File: src/rtl/fp_pkg.sv
// Shared defaults, FSM encoding and packed-float layout for the FP normalizer.
// The EXP_MAX and fp_t definitions assume the default single-precision widths.
package fp_pkg;

  localparam int EXP_W_DEF  = 8;
  localparam int FRAC_W_DEF = 23;

  localparam logic [EXP_W_DEF-1:0] EXP_MAX = '1;

  typedef enum logic [1:0] {
    S_IDLE,
    S_NORM,
    S_DONE
  } state_t;

  typedef struct packed {
    logic                  sign;
    logic [EXP_W_DEF-1:0]  exp;
    logic [FRAC_W_DEF-1:0] frac;
  } fp_t;

endpackage

File: src/rtl/fp_round_pack.sv
// One normalization step: classify the working value, round a right shift, pack.
// Pure combinational; FP_NORM_ROUND_EN selects round-to-nearest-even over truncation.
module fp_round_pack
  import fp_pkg::*;
#(
  parameter int EXP_W  = EXP_W_DEF,
  parameter int FRAC_W = FRAC_W_DEF
) (
  input  logic                    sign,
  input  logic [EXP_W-1:0]        exp,
  input  logic [FRAC_W+1:0]       sum,
  output logic [EXP_W+FRAC_W:0]   result,
  output logic                    overflow,
  output logic                    underflow,
  output logic                    zero,
  output logic                    shift_left
);

  localparam logic [EXP_W:0] EXP_ALL = {1'b0, {EXP_W{1'b1}}};

  logic              inc;
  logic              rnd_carry;
  logic [FRAC_W-1:0] frac_rnd;
  logic [EXP_W:0]    exp_up;

  // Only one bit is dropped, so guard is sum[0] and the new lsb is sum[1].
`ifdef FP_NORM_ROUND_EN
  assign inc = sum[0] & sum[1];
`else
  assign inc = 1'b0;
`endif

  // Hidden bit is implied by sum[MSB]; a carry out of the fraction means 1.0 at exp+2.
  assign {rnd_carry, frac_rnd} = {1'b0, sum[FRAC_W:1]} + {{FRAC_W{1'b0}}, inc};
  assign exp_up = {1'b0, exp} + (EXP_W+1)'(1) + (EXP_W+1)'(rnd_carry);

  always_comb begin
    result     = '0;
    overflow   = 1'b0;
    underflow  = 1'b0;
    zero       = 1'b0;
    shift_left = 1'b0;
    if (sum == '0) begin
      zero = 1'b1;
    end else if (exp == '1) begin
      result   = {sign, {EXP_W{1'b1}}, {FRAC_W{1'b0}}};
      overflow = 1'b1;
    end else if (sum[FRAC_W+1]) begin
      if (exp_up >= EXP_ALL) begin
        result   = {sign, {EXP_W{1'b1}}, {FRAC_W{1'b0}}};
        overflow = 1'b1;
      end else begin
        result = {sign, exp_up[EXP_W-1:0], frac_rnd};
      end
    end else if (sum[FRAC_W]) begin
      result = {sign, exp, sum[FRAC_W-1:0]};
    end else if (exp <= EXP_W'(1)) begin
      result    = {sign, {EXP_W{1'b0}}, sum[FRAC_W-1:0]};
      underflow = 1'b1;
    end else begin
      shift_left = 1'b1;
    end
  end

endmodule

File: src/rtl/fp_normalizer.sv
// Normalizes a raw adder sum into an IEEE-754 word; out_valid 2 cycles after accept plus one per left shift.
// Single operand in flight: in_ready low until the result handshakes; rounding via FP_NORM_ROUND_EN.
module fp_normalizer
  import fp_pkg::*;
#(
  parameter int EXP_W  = EXP_W_DEF,
  parameter int FRAC_W = FRAC_W_DEF
) (
  input  logic                  clk,
  input  logic                  rst_n,
  input  logic                  in_valid,
  output logic                  in_ready,
  input  logic                  in_sign,
  input  logic [EXP_W-1:0]      in_exp,
  input  logic [FRAC_W+1:0]     in_sum,
  output logic                  out_valid,
  input  logic                  out_ready,
  output logic [EXP_W+FRAC_W:0] out_result,
  output logic                  out_overflow,
  output logic                  out_underflow,
  output logic                  out_zero
);

  state_t                state, state_nxt;
  logic                  ready_ok;
  logic                  sign_q;
  logic [EXP_W-1:0]      exp_q;
  logic [FRAC_W+1:0]     sum_q;
  logic [EXP_W+FRAC_W:0] rp_result;
  logic                  rp_ovf, rp_unf, rp_zero, rp_shift;
  logic                  accept;

  fp_round_pack #(
    .EXP_W  (EXP_W),
    .FRAC_W (FRAC_W)
  ) u_round_pack (
    .sign       (sign_q),
    .exp        (exp_q),
    .sum        (sum_q),
    .result     (rp_result),
    .overflow   (rp_ovf),
    .underflow  (rp_unf),
    .zero       (rp_zero),
    .shift_left (rp_shift)
  );

  assign accept = (state == S_IDLE) && ready_ok && in_valid;

  always_comb begin
    state_nxt = state;
    in_ready  = 1'b0;
    case (state)
      S_IDLE: begin
        in_ready = ready_ok;
        if (accept) state_nxt = S_NORM;
      end
      S_NORM:  if (!rp_shift) state_nxt = S_DONE;
      S_DONE:  if (out_valid && out_ready) state_nxt = S_IDLE;
      default: state_nxt = S_IDLE;
    endcase
  end

  always_ff @(posedge clk) begin
    if (!rst_n) begin
      state         <= S_IDLE;
      ready_ok      <= 1'b0;
      sign_q        <= 1'b0;
      exp_q         <= '0;
      sum_q         <= '0;
      out_valid     <= 1'b0;
      out_result    <= '0;
      out_overflow  <= 1'b0;
      out_underflow <= 1'b0;
      out_zero      <= 1'b0;
    end else begin
      state    <= state_nxt;
      ready_ok <= 1'b1;
      if (accept) begin
        sign_q <= in_sign;
        // A zero exponent denotes a denormal operand, which scales like exp=1.
        exp_q  <= (in_exp == '0) ? EXP_W'(1) : in_exp;
        sum_q  <= in_sum;
      end
      if (state == S_NORM) begin
        if (rp_shift) begin
          sum_q <= sum_q << 1;
          exp_q <= exp_q - EXP_W'(1);
        end else begin
          out_result    <= rp_result;
          out_overflow  <= rp_ovf;
          out_underflow <= rp_unf;
          out_zero      <= rp_zero;
        end
      end
      // The result registers settle on DONE entry; valid follows one cycle later.
      out_valid <= (state == S_DONE) && !(out_valid && out_ready);
    end
  end

endmodule

File: config.mk
export PLATFORM = ihp-sg13g2
export DESIGN_NAME = fp_normalizer
export DESIGN_NICKNAME = d
export VERILOG_FILES = /design/src/rtl/fp_pkg.sv /design/src/rtl/fp_round_pack.sv /design/src/rtl/fp_normalizer.sv
export SDC_FILE = /design/constraint.sdc
export NUM_CORES = 1
export LEC_CHECK = 0
export BUFFER_PORTS_ARGS = -buffer_cell sg13g2_buf_4
export CELL_PAD_IN_SITES_DETAIL_PLACEMENT = 1
export CELL_PAD_IN_SITES_GLOBAL_PLACEMENT = 1
export CORE_ASPECT_RATIO = 1.25
export CORE_MARGIN = 20
export CORE_UTILIZATION = 28
export CTS_CLUSTER_DIAMETER = 120
export DETAILED_ROUTE_END_ITERATION = 10
export GPL_TIMING_DRIVEN = 0
export PLACE_DENSITY_LB_ADDON = 0.3
export SYNTH_ARGS = -nofsm -noshare
export SYNTH_HDL_FRONTEND = slang
export SYNTH_SLANG_ARGS = --single-unit
File: constraint.sdc
create_clock -name clk -period 1.2 [get_ports clk]
set_input_delay 0.12 -clock clk [delete_from_list [all_inputs] [get_ports clk]]
set_output_delay 0.12 -clock clk [all_outputs]
set_load 0.01 [all_outputs]
==> impl_metrics.csv, run 1 <==
group,metric,value,unit
layout,ff_latch_area,3610,µm²
place,place_area,9380,µm²
timing,layout_setup_ws,-344,ps
synth,syn-instance-count,451,
min_path,hold_class,"in -> reg",
timing,timing.final.crit_share,1.29,
route,wirelength_metal2,13.9,mm
route,ant_nets,0,
grt,grt_pass1_wl,35.8,mm
worst_setup_path,path_max_fanout,8,
worst_setup_path,critPathLaunch,"exp_q[1]$_SDFF_PN0_",
synth,synthTopCellsByArea,"dfrbpq_1, a221oi_1, nor3_1, buf_8, nor2_1",
min_path,hold_start,"in_exp[4]",
layout,area_growth,63.8,%
worst_setup_path,crit_end,"exp_q[2]$_SDFF_PN0_",
flow_run,max_cap_violations,0,
clocking,cts_sinks,73,
route,dr.first_iter.drc_count,376,
power_and_ir_drop,vdd_drop_max,13.8,mV
run_status,violations,"max-fanout violations, negative setup slack",
grt,first_global_vias,4673,
synth,yosysMostFrequentCell,"nor3_1",
worst_setup_path,r2r_cells,13,
grt,grt_max_degree,17,
power_and_ir_drop,p_total,9.05,mW
layout,drive_gt1_frac,0.308,
run_status,status,"finished, violations left",
synth,syn_area,7460,µm²
power_and_ir_drop,power_density,741,nW/µm²
layout,antenna_cells,0,
synth,avgSynthCellArea,16.5,µm²
power_and_ir_drop,p_leak,889,nW
worst_setup_path,path_class,"reg -> reg",
layout,final.fill_count,1735,
layout,multi_input_comb_area,3420,µm²
route,via_per_inst,6.33,
timing,worst_pin_slew,364,ps
floorplanning,io_pins,75,
timing,fmax,648,MHz
synth,synth_top_cell_by_area,"dfrbpq_1",
floorplanning,die_y,222,µm
floorplanning,fp.dieW,186,µm
place,place_congestion,0.505,
route,route.metal3.wl,9.17,mm
route,firstDrtPassIters,5,
worst_setup_path,arrival,1720,ps
synth,synth_cell_types,31,
timing,setup_viol,69,
synth,synth_top_flop_cell,"dfrbpq_1",
timing,hold_slack,47.1,ps
layout,nets,787,
clocking,clkTransAtPathRegs,30,ps
synth,yosysSeqAreaShare,0.480,
clocking,tritoncts.num_buffers,17,
route,vias,4773,
synth,synth_warnings,1,
floorplanning,row_count,47,
clocking,cts.htree.levels,4,
clocking,clock_latency,300,ps
route,drc,0,
clocking,cts_tree,"done",
place,io_buffers,74,
grt,antenna_found_initial,0,
route,routed_wl,24.7,mm
worst_setup_path,r2r_setup_slack,-340,ps
floorplanning,tap_cells,0,
timing,max-slew-margin-rel,0.855,
route,wl_metal4,1.59,mm
synth,synth_top_area_share,0.480,
timing,tns,-19160,ps
timing,fanout_violations,1,
timing,maxSlewViolCount,0,
synth,synth_seq_cells,73,
floorplanning,start_util,0.289,
timing,rsz0062_at_grt,"true",
worst_setup_path,r2r-start,"exp_q[1]$_SDFF_PN0_",
clocking,root_buffer,"buf_8",
place,hpwl,16.7,mm
clocking,clk_path_buf_depth,2,
worst_setup_path,cp.required,1380,ps
route,top_layer_used,"Metal5",
floorplanning,dieArea,41400,µm²
worst_setup_path,worstSetupEndpointType,"flop",
timing,finalCriticalPeriod,1540,ps
layout,final_area,12200,µm²
grt,grtUsageTotal,0.0794,
timing,clock_skew,12.1,ps
route,wl_per_cell,32.7,µm
synth,synth_common_cells,"nor3_1, dfrbpq_1, a221oi_1",
grt,grt-ovfl-total,0,
worst_setup_path,start_kind,"flop",
floorplanning,core-area,25800,µm²
worst_setup_path,reg2reg_to,"exp_q[2]$_SDFF_PN0_",
timing,hold_viol,0,
final cells by class:
cell class,instances,share of cell area
tie,73,0.0434
inverter,6,0.00267
timing repair buffer,215,0.253
clock inverter,7,0.00312
sequential,73,0.296
buffer,45,0.0612
multi-input combinational,318,0.280
clock buffer,17,0.0614
registers in the layout (all words and copies together) (netlist names):
signal         cells
out_zero           1
out_overflow       1
state              2
sign_q             1
sum_q             25
exp_q              8
ready_ok           1
out_result        32
out_underflow      1
out_valid          1
worst min path at each step:
| stage | depth (start not counted) | endpoint |
|---|---|---|
| final | 3 | exp_q[4]$_SDFF_PN0_ |
| after global routing | 3 | sum_q[1]$_SDFF_PN0_ |
| after CTS | 3 | sum_q[24]$_SDFF_PN0_ |
| after detailed placement | 1 | ready_ok$_DFF_P_ |
| after global placement | 1 | ready_ok$_DFF_P_ |
| after floorplan | 0 | ready_ok$_DFF_P_ |
critical path: stages, from the launching register on:
cell and delay, ps:
dfrbpq_2 190, buf_8 80, buf_16 70, nor4_2 170
and2_2 160, buf_1 90, nor4_2 40, buf_4 100
buf_8 80, buf_8 70, a21oi_2 90, buf_8 110
o21ai_1 80, a21oi_1 90
layout by cell type (no fill, tap or decap), drive strengths merged, types with 10 or more instances in the layout:
| cell | instances |
|---|---|
| a21oi | 22 |
| a221oi | 49 |
| buf | 272 |
| dfrbpq | 73 |
| inv | 13 |
| nand2 | 12 |
| nand2b | 10 |
| nand3 | 16 |
| nor2 | 38 |
| nor2b | 26 |
| nor3 | 79 |
| o21ai | 22 |
| tiehi | 73 |
kinds of logic after synthesis:
kind of cell           Yosys count  synth area share
XOR/XNOR                         4           0.00779
AND/OR/NAND/NOR                209             0.252
other                            1          0.000974
AO/OA/AOI/OAI                  104             0.167
flip-flops                      73             0.480
buffers and inverters           59            0.0901
multiplexers                     1           0.00243
what timing repair did:
action                                 CTS  global route
setup buffers                           74            36
gates resized for setup                169            32
pin swaps                               39            39
cloned                                   0             0
setup endpoints to repair               71            71
endpoints found under the hold margin    4             1
hold buffers                             4             1
power breakdown:
group          switching, mW  internal, mW  total (mW)
Clock                  0.890          2.01        2.90
Sequential             0.128          3.60        3.72
Combinational           1.08          1.35        2.43
routing by layer:
layer	global-route usage	up-vias
Metal4	0.00578	4
Metal2	0.220	2259
Metal3	0.105	246
Metal1	-	2264
Metal5	0	-
stage by stage:
stage,std cells,setup WS (ps),util
after floorplan,523,-88.3,-
after detailed placement,639,-759,0.363
after global routing,754,-483,0.473
after CTS,733,-285,0.461
final,754,-344,0.473
after global placement,597,-378,0.351
Note: power is estimated with default switching activity, not from simulation.
==> run 2, diff against run 1 <==
--- a/config.mk
+++ b/config.mk
@@ -15,6 +15,7 @@
 export DETAILED_ROUTE_END_ITERATION = 10
 export GPL_TIMING_DRIVEN = 0
 export PLACE_DENSITY_LB_ADDON = 0.3
+export RECOVER_POWER = 100
 export SYNTH_ARGS = -nofsm -noshare
 export SYNTH_HDL_FRONTEND = slang
 export SYNTH_SLANG_ARGS = --single-unit
==> impl_metrics.csv, run 2 (synthesis gave the netlist of run 1 again) <==
group,metric,value,unit
floorplanning,tap_cells,0,
timing,timing.final.crit_share,1.29,
clocking,clock_latency,300,ps
floorplanning,row_count,47,
grt,first_global_vias,4673,
place,hpwl,16.7,mm
floorplanning,io_pins,75,
grt,grt_pass1_wl,35.8,mm
timing,clock_skew,12.2,ps
timing,maxSlewViolCount,0,
floorplanning,die_y,222,µm
power_and_ir_drop,p_leak,892,nW
worst_setup_path,arrival,1720,ps
run_status,violations,"max-fanout violations, negative setup slack",
layout,largest_reg_flops,32,
worst_setup_path,cp.required,1370,ps
layout,area_growth,61.9,%
power_and_ir_drop,intPower,6.92,mW
timing,fanout_violations,1,
worst_setup_path,r2r-start,"exp_q[7]$_SDFF_PN0_",
timing,hold_viol,0,
floorplanning,dieArea,41400,µm²
route,drc,0,
power_and_ir_drop,seqPwrFrac,0.413,
timing,layout_setup_ws,-348,ps
place,placed_cells,639,
clocking,tritoncts.num_buffers,17,
run_status,status,"finished, violations left",
layout,drive_gt1_frac,0.259,
place,place_congestion,0.505,
worst_setup_path,path_class,"reg -> reg",
power_and_ir_drop,vdd_drop_max,13.9,mV
grt,antenna_found_initial,0,
clocking,cts_tree,"done",
route,routed_wl,24.7,mm
power_and_ir_drop,combPwrFrac,0.266,
layout,antenna_cells,0,
layout,biggestRegsByFlops,"out_result x32, sum_q x25, exp_q x8",
layout,nets,787,
min_path,worstHoldPathCells,3,
route,ant_nets,0,
timing,hold_slack,46.3,ps
layout,mostFrequentLayoutCells,"buf_1, tiehi, nor3_1, dfrbpq_1, a221oi_1",
min_path,hold_class,"in -> reg",
timing,setup_viol,69,
timing,rsz0062_at_grt,"true",
layout,post-route-util,0.467,
place,io_buffers,74,
worst_setup_path,worstSetupEndpointType,"flop",
route,wl_per_cell,32.8,µm
layout,ff_latch_area,3610,µm²
layout,multi_input_comb_area,3420,µm²
floorplanning,fp.dieW,186,µm
power_and_ir_drop,power_frac_clock,0.322,
worst_setup_path,r2r_setup_slack,-350,ps
grt,grt-ovfl-total,0,
clocking,clk_path_buf_depth,2,
timing,tns,-19090,ps
layout,final_area,12100,µm²
clocking,cts_sinks,73,
route,dr.first_iter.drc_count,372,
flow_run,max_cap_violations,0,
layout,largest-register,"out_result",
floorplanning,start_util,0.289,
min_path,hold_start,"in_exp[4]",
power_and_ir_drop,power_density,746,nW/µm²
clocking,cts.htree.levels,4,
worst_setup_path,path_max_fanout,8,
worst_setup_path,r2r_cells,12,
grt,grt_max_degree,17,
place,place_area,9380,µm²
route,via_per_inst,6.31,
route,vias,4755,
worst_setup_path,start_kind,"flop",
clocking,root_buffer,"buf_8",
layout,final_cells,754,
worst_setup_path,reg2reg_to,"out_result[19]$_SDFFE_PN0P_",
place,post-place-ws,-759,ps
timing,fmax,646,MHz
grt,grtUsageTotal,0.0794,
timing,worst_pin_slew,363,ps
floorplanning,core-area,25800,µm²
power_and_ir_drop,p_sw,2.09,mW
timing,finalCriticalPeriod,1550,ps
layout,final.fill_count,1737,
timing,max-slew-margin-rel,0.855,
clocking,clkTransAtPathRegs,30,ps
min_path,holdPathEnd,"exp_q[4]$_SDFF_PN0_",
power_and_ir_drop,p_total,9.01,mW
layout,final_common_cell,"buf_1",
route,firstDrtPassIters,5,
power_and_ir_drop,swShare,0.231,
==> run 2: power groups by stage <==
| stage | Clock (mW) | Combinational [mW] | Sequential (mW) |
|---|---|---|---|
| 6_report | 2.90 | 2.39 | 3.72 |
| 5_1_grt | 3.06 | 2.55 | 3.74 |
| 4_1_cts | 2.95 | 2.23 | 3.71 |
| 3_5_place_dp | 0 | 1.43 | 3.73 |
| 3_3_place_gp | 0 | 1.32 | 3.72 |
| 2_1_floorplan | 0 | 0.863 | 3.70 |
==> run 2: area by class of cell <==
type | count | share of cell area
Multi-Input combinational cell | 318 | 0.283
Timing Repair Buffer | 215 | 0.244
Clock inverter | 7 | 0.00316
Inverter | 6 | 0.00271
Sequential cell | 73 | 0.299
Buffer | 45 | 0.0619
Clock buffer | 17 | 0.0621
Tie cell | 73 | 0.0439
==> run 2: critical path: stages (launching register included) <==
cell      delay, ps
dfrbpq_1        190
buf_8            80
nand4_1         200
nor2_2          100
buf_2           110
or4_1           100
buf_8            80
o21ai_1          60
buf_4           120
buf_8            90
buf_16           70
a221oi_1        130
nor3_1           90
==> run 2: per-layer routing <==
| metal | wire (µm) | up-vias | share of wire | track usage |
|---|---|---|---|---|
| Metal5 | 0 | - | 0 | 0 |
| Metal4 | 1580 | 0 | 0.064 | 0.00578 |
| Metal3 | 9210 | 230 | 0.37 | 0.105 |
| Metal2 | 13900 | 2264 | 0.56 | 0.220 |
| Metal1 | - | 2261 | - | - |
==> run 2: worst max path at each step <==
stage | from | to | slack (ps) | cells after the start
after global placement | exp_q[3]$_SDFF_PN0_ | out_result[0]$_SDFFE_PN0P_ | -380 | 9
after CTS | exp_q[5]$_SDFF_PN0_ | out_result[19]$_SDFFE_PN0P_ | -280 | 12
after detailed placement | exp_q[0]$_SDFF_PN0_ | out_result[18]$_SDFFE_PN0P_ | -760 | 11
after global routing | exp_q[4]$_SDFF_PN0_ | out_result[27]$_SDFFE_PN0P_ | -480 | 16
after floorplan | exp_q[3]$_SDFF_PN0_ | out_result[13]$_SDFFE_PN0P_ | -90 | 10
final | exp_q[7]$_SDFF_PN0_ | out_result[19]$_SDFFE_PN0P_ | -350 | 12
==> run 2: timing repair <==
action	4_1_cts	5_1_grt
pin swaps	39	39
hold buffers	4	1
setup buffers	74	36
gates resized for setup	169	32
setup endpoints to repair	71	71
hold endpoints to repair	4	1
==> run 3, diff against run 2 <==
--- a/config.mk
+++ b/config.mk
@@ -10,7 +10,7 @@
 export CELL_PAD_IN_SITES_GLOBAL_PLACEMENT = 1
 export CORE_ASPECT_RATIO = 1.25
 export CORE_MARGIN = 20
-export CORE_UTILIZATION = 28
+export CORE_UTILIZATION = 41
 export CTS_CLUSTER_DIAMETER = 120
 export DETAILED_ROUTE_END_ITERATION = 10
 export GPL_TIMING_DRIVEN = 0
==> impl_metrics.csv, run 3 (synthesis gave the netlist of run 1 again) <==
group,metric,value,unit
floorplanning,io_pins,75,
timing,tns,-24540,ps
clocking,cts_sinks,73,
route,dr.first_iter.drc_count,501,
power_and_ir_drop,power_frac_clock,0.313,
power_and_ir_drop,intPower,7.01,mW
clocking,cts_tree,"done",
route,via_per_inst,7.04,
grt,grt_max_degree,17,
layout,area_growth,63.0,%
floorplanning,start_util,0.421,
route,vias,5324,
layout,largest-register,"out_result",
layout,antenna_cells,0,
route,routed_wl,29.9,mm
floorplanning,fp.dieW,161,µm
timing,setup_viol,70,
layout,mostFrequentLayoutCells,"buf_1, tiehi, buf_4, a221oi_1, dfrbpq_1",
power_and_ir_drop,p_sw,2.32,mW
clocking,root_buffer,"buf_8",
power_and_ir_drop,vdd_drop_max,13.1,mV
timing,worst_pin_slew,405,ps
flow_run,max_cap_violations,0,
floorplanning,row_count,39,
place,place_congestion,0.512,
clocking,clkTransAtPathRegs,30,ps
place,io_buffers,74,
grt,first_global_vias,4879,
clocking,cts.htree.levels,4,
route,ant_nets,0,
power_and_ir_drop,power_density,768,nW/µm²
grt,antenna_found_initial,0,
clocking,clock_latency,310,ps
timing,hold_viol,0,
clocking,clk_path_buf_depth,2,
timing,max-slew-margin-rel,0.839,
timing,maxSlewViolCount,0,
layout,drive_gt1_frac,0.306,
place,post-place-ws,-696,ps
grt,grt_pass1_wl,37.6,mm
floorplanning,core-area,17700,µm²
layout,final_common_cell,"buf_1",
clocking,tritoncts.num_buffers,17,
timing,clock_skew,19.4,ps
timing,fanout_violations,1,
timing,hold_slack,55.0,ps
layout,biggestRegsByFlops,"out_result x32, sum_q x25, exp_q x8",
grt,grt-ovfl-total,0,
layout,nets,789,
worst_setup_path,cp.required,1370,ps
place,hpwl,16.2,mm
power_and_ir_drop,p_leak,373,nW
timing,finalCriticalPeriod,1810,ps
worst_setup_path,arrival,1980,ps
worst_setup_path,worstSetupEndpointType,"flop",
min_path,hold_class,"in -> reg",
power_and_ir_drop,combPwrFrac,0.286,
run_status,violations,"max-fanout violations, negative setup slack",
power_and_ir_drop,swShare,0.249,
floorplanning,dieArea,30600,µm²
floorplanning,tap_cells,0,
route,wl_per_cell,39.5,µm
timing,layout_setup_ws,-615,ps
timing,fmax,551,MHz
worst_setup_path,start_kind,"flop",
worst_setup_path,path_class,"reg -> reg",
timing,rsz0062_at_grt,"true",
floorplanning,die_y,191,µm
run_status,status,"finished, violations left",
worst_setup_path,path_max_fanout,5,
layout,largest_reg_flops,32,
grt,grtUsageTotal,0.112,
timing,timing.final.crit_share,1.51,
route,firstDrtPassIters,5,
power_and_ir_drop,seqPwrFrac,0.401,
route,drc,0,
-- run 3: cell types whose count changed in the layout (fill, tap and decap cells not counted), moves of 6 or more --
cell      before  now
dfrbpq_2      19   25
buf_16        36   29
dfrbpq_1      54   48
nor2_2         6   13
nor3_1        63   46
nor3_2        16   33
buf_8         31   42
nor2_1        32   25
-- run 3: layout make-up --
cell class                 instances  area (µm²)
clock inverter                     7        38.1
tie                               73         530
clock buffer                      17         749
multi-input combinational        318        3570
buffer                            42         664
inverter                           6        32.7
timing repair buffer             220        2950
sequential                        73        3620
fill                            1082        5540
-- run 3: worst paths after layout --
| kind | endpoint | cells after the start | slack (ps) | from |
|---|---|---|---|---|
| setup / recovery | sum_q[23]$_SDFF_PN0_ | 10 | -610 | sum_q[0]$_SDFF_PN0_ |
| hold / removal | sum_q[15]$_SDFF_PN0_ | 3 | 50 | in_sum[15] |
| setup reg to reg | sum_q[23]$_SDFF_PN0_ | 10 | -610 | sum_q[0]$_SDFF_PN0_ |
| hold reg to reg | out_result[30]$_SDFFE_PN0P_ | 2 | 290 | out_result[30]$_SDFFE_PN0P_ |
-- run 3: critical path, cell delays in order, from the launching register on --
cell	delay (ps)
dfrbpq_2	210
nor4_2	210
nand3_1	180
buf_4	130
buf_1	70
o21ai_1	120
buf_2	140
buf_2	90
nor2_2	60
a221oi_1	300
nor2_1	150
-- run 3: metrics by stage --
| stage | total power, mW | util | std cells | area, µm² |
|---|---|---|---|---|
| after floorplan | 4.57 | - | 523 | 8000 |
| after global placement | 5.01 | 0.513 | 597 | 9080 |
| after detailed placement | 5.15 | 0.530 | 639 | 9380 |
| after CTS | 8.79 | 0.658 | 723 | 11600 |
| after global routing | 9.60 | 0.687 | 756 | 12200 |
| final | 9.33 | 0.687 | 756 | 12200 |
-- run 3: timing repair --
item	CTS	global route
setup buffers	62	49
hold buffers	5	0
pin swaps	42	64
endpoints found under the setup margin	71	70
resized for setup	153	82
endpoints found under the hold margin	5	0
-- run 3: power by group through the flow --
stage | Clock (mW) | Sequential [mW] | Combinational (mW)
detailed placement | 0 | 3.72 | 1.43
global placement | 0 | 3.72 | 1.30
CTS | 2.92 | 3.71 | 2.16
finish | 2.92 | 3.74 | 2.67
floorplan | 0 | 3.70 | 0.863
global route | 3.06 | 3.75 | 2.79
-- run 3: metal layers --
| layer | wire (µm) | track usage |
|---|---|---|
| Metal5 | 25 | 0 |
| Metal4 | 4170 | 0.0131 |
| Metal3 | 10400 | 0.139 |
| Metal2 | 15300 | 0.320 |
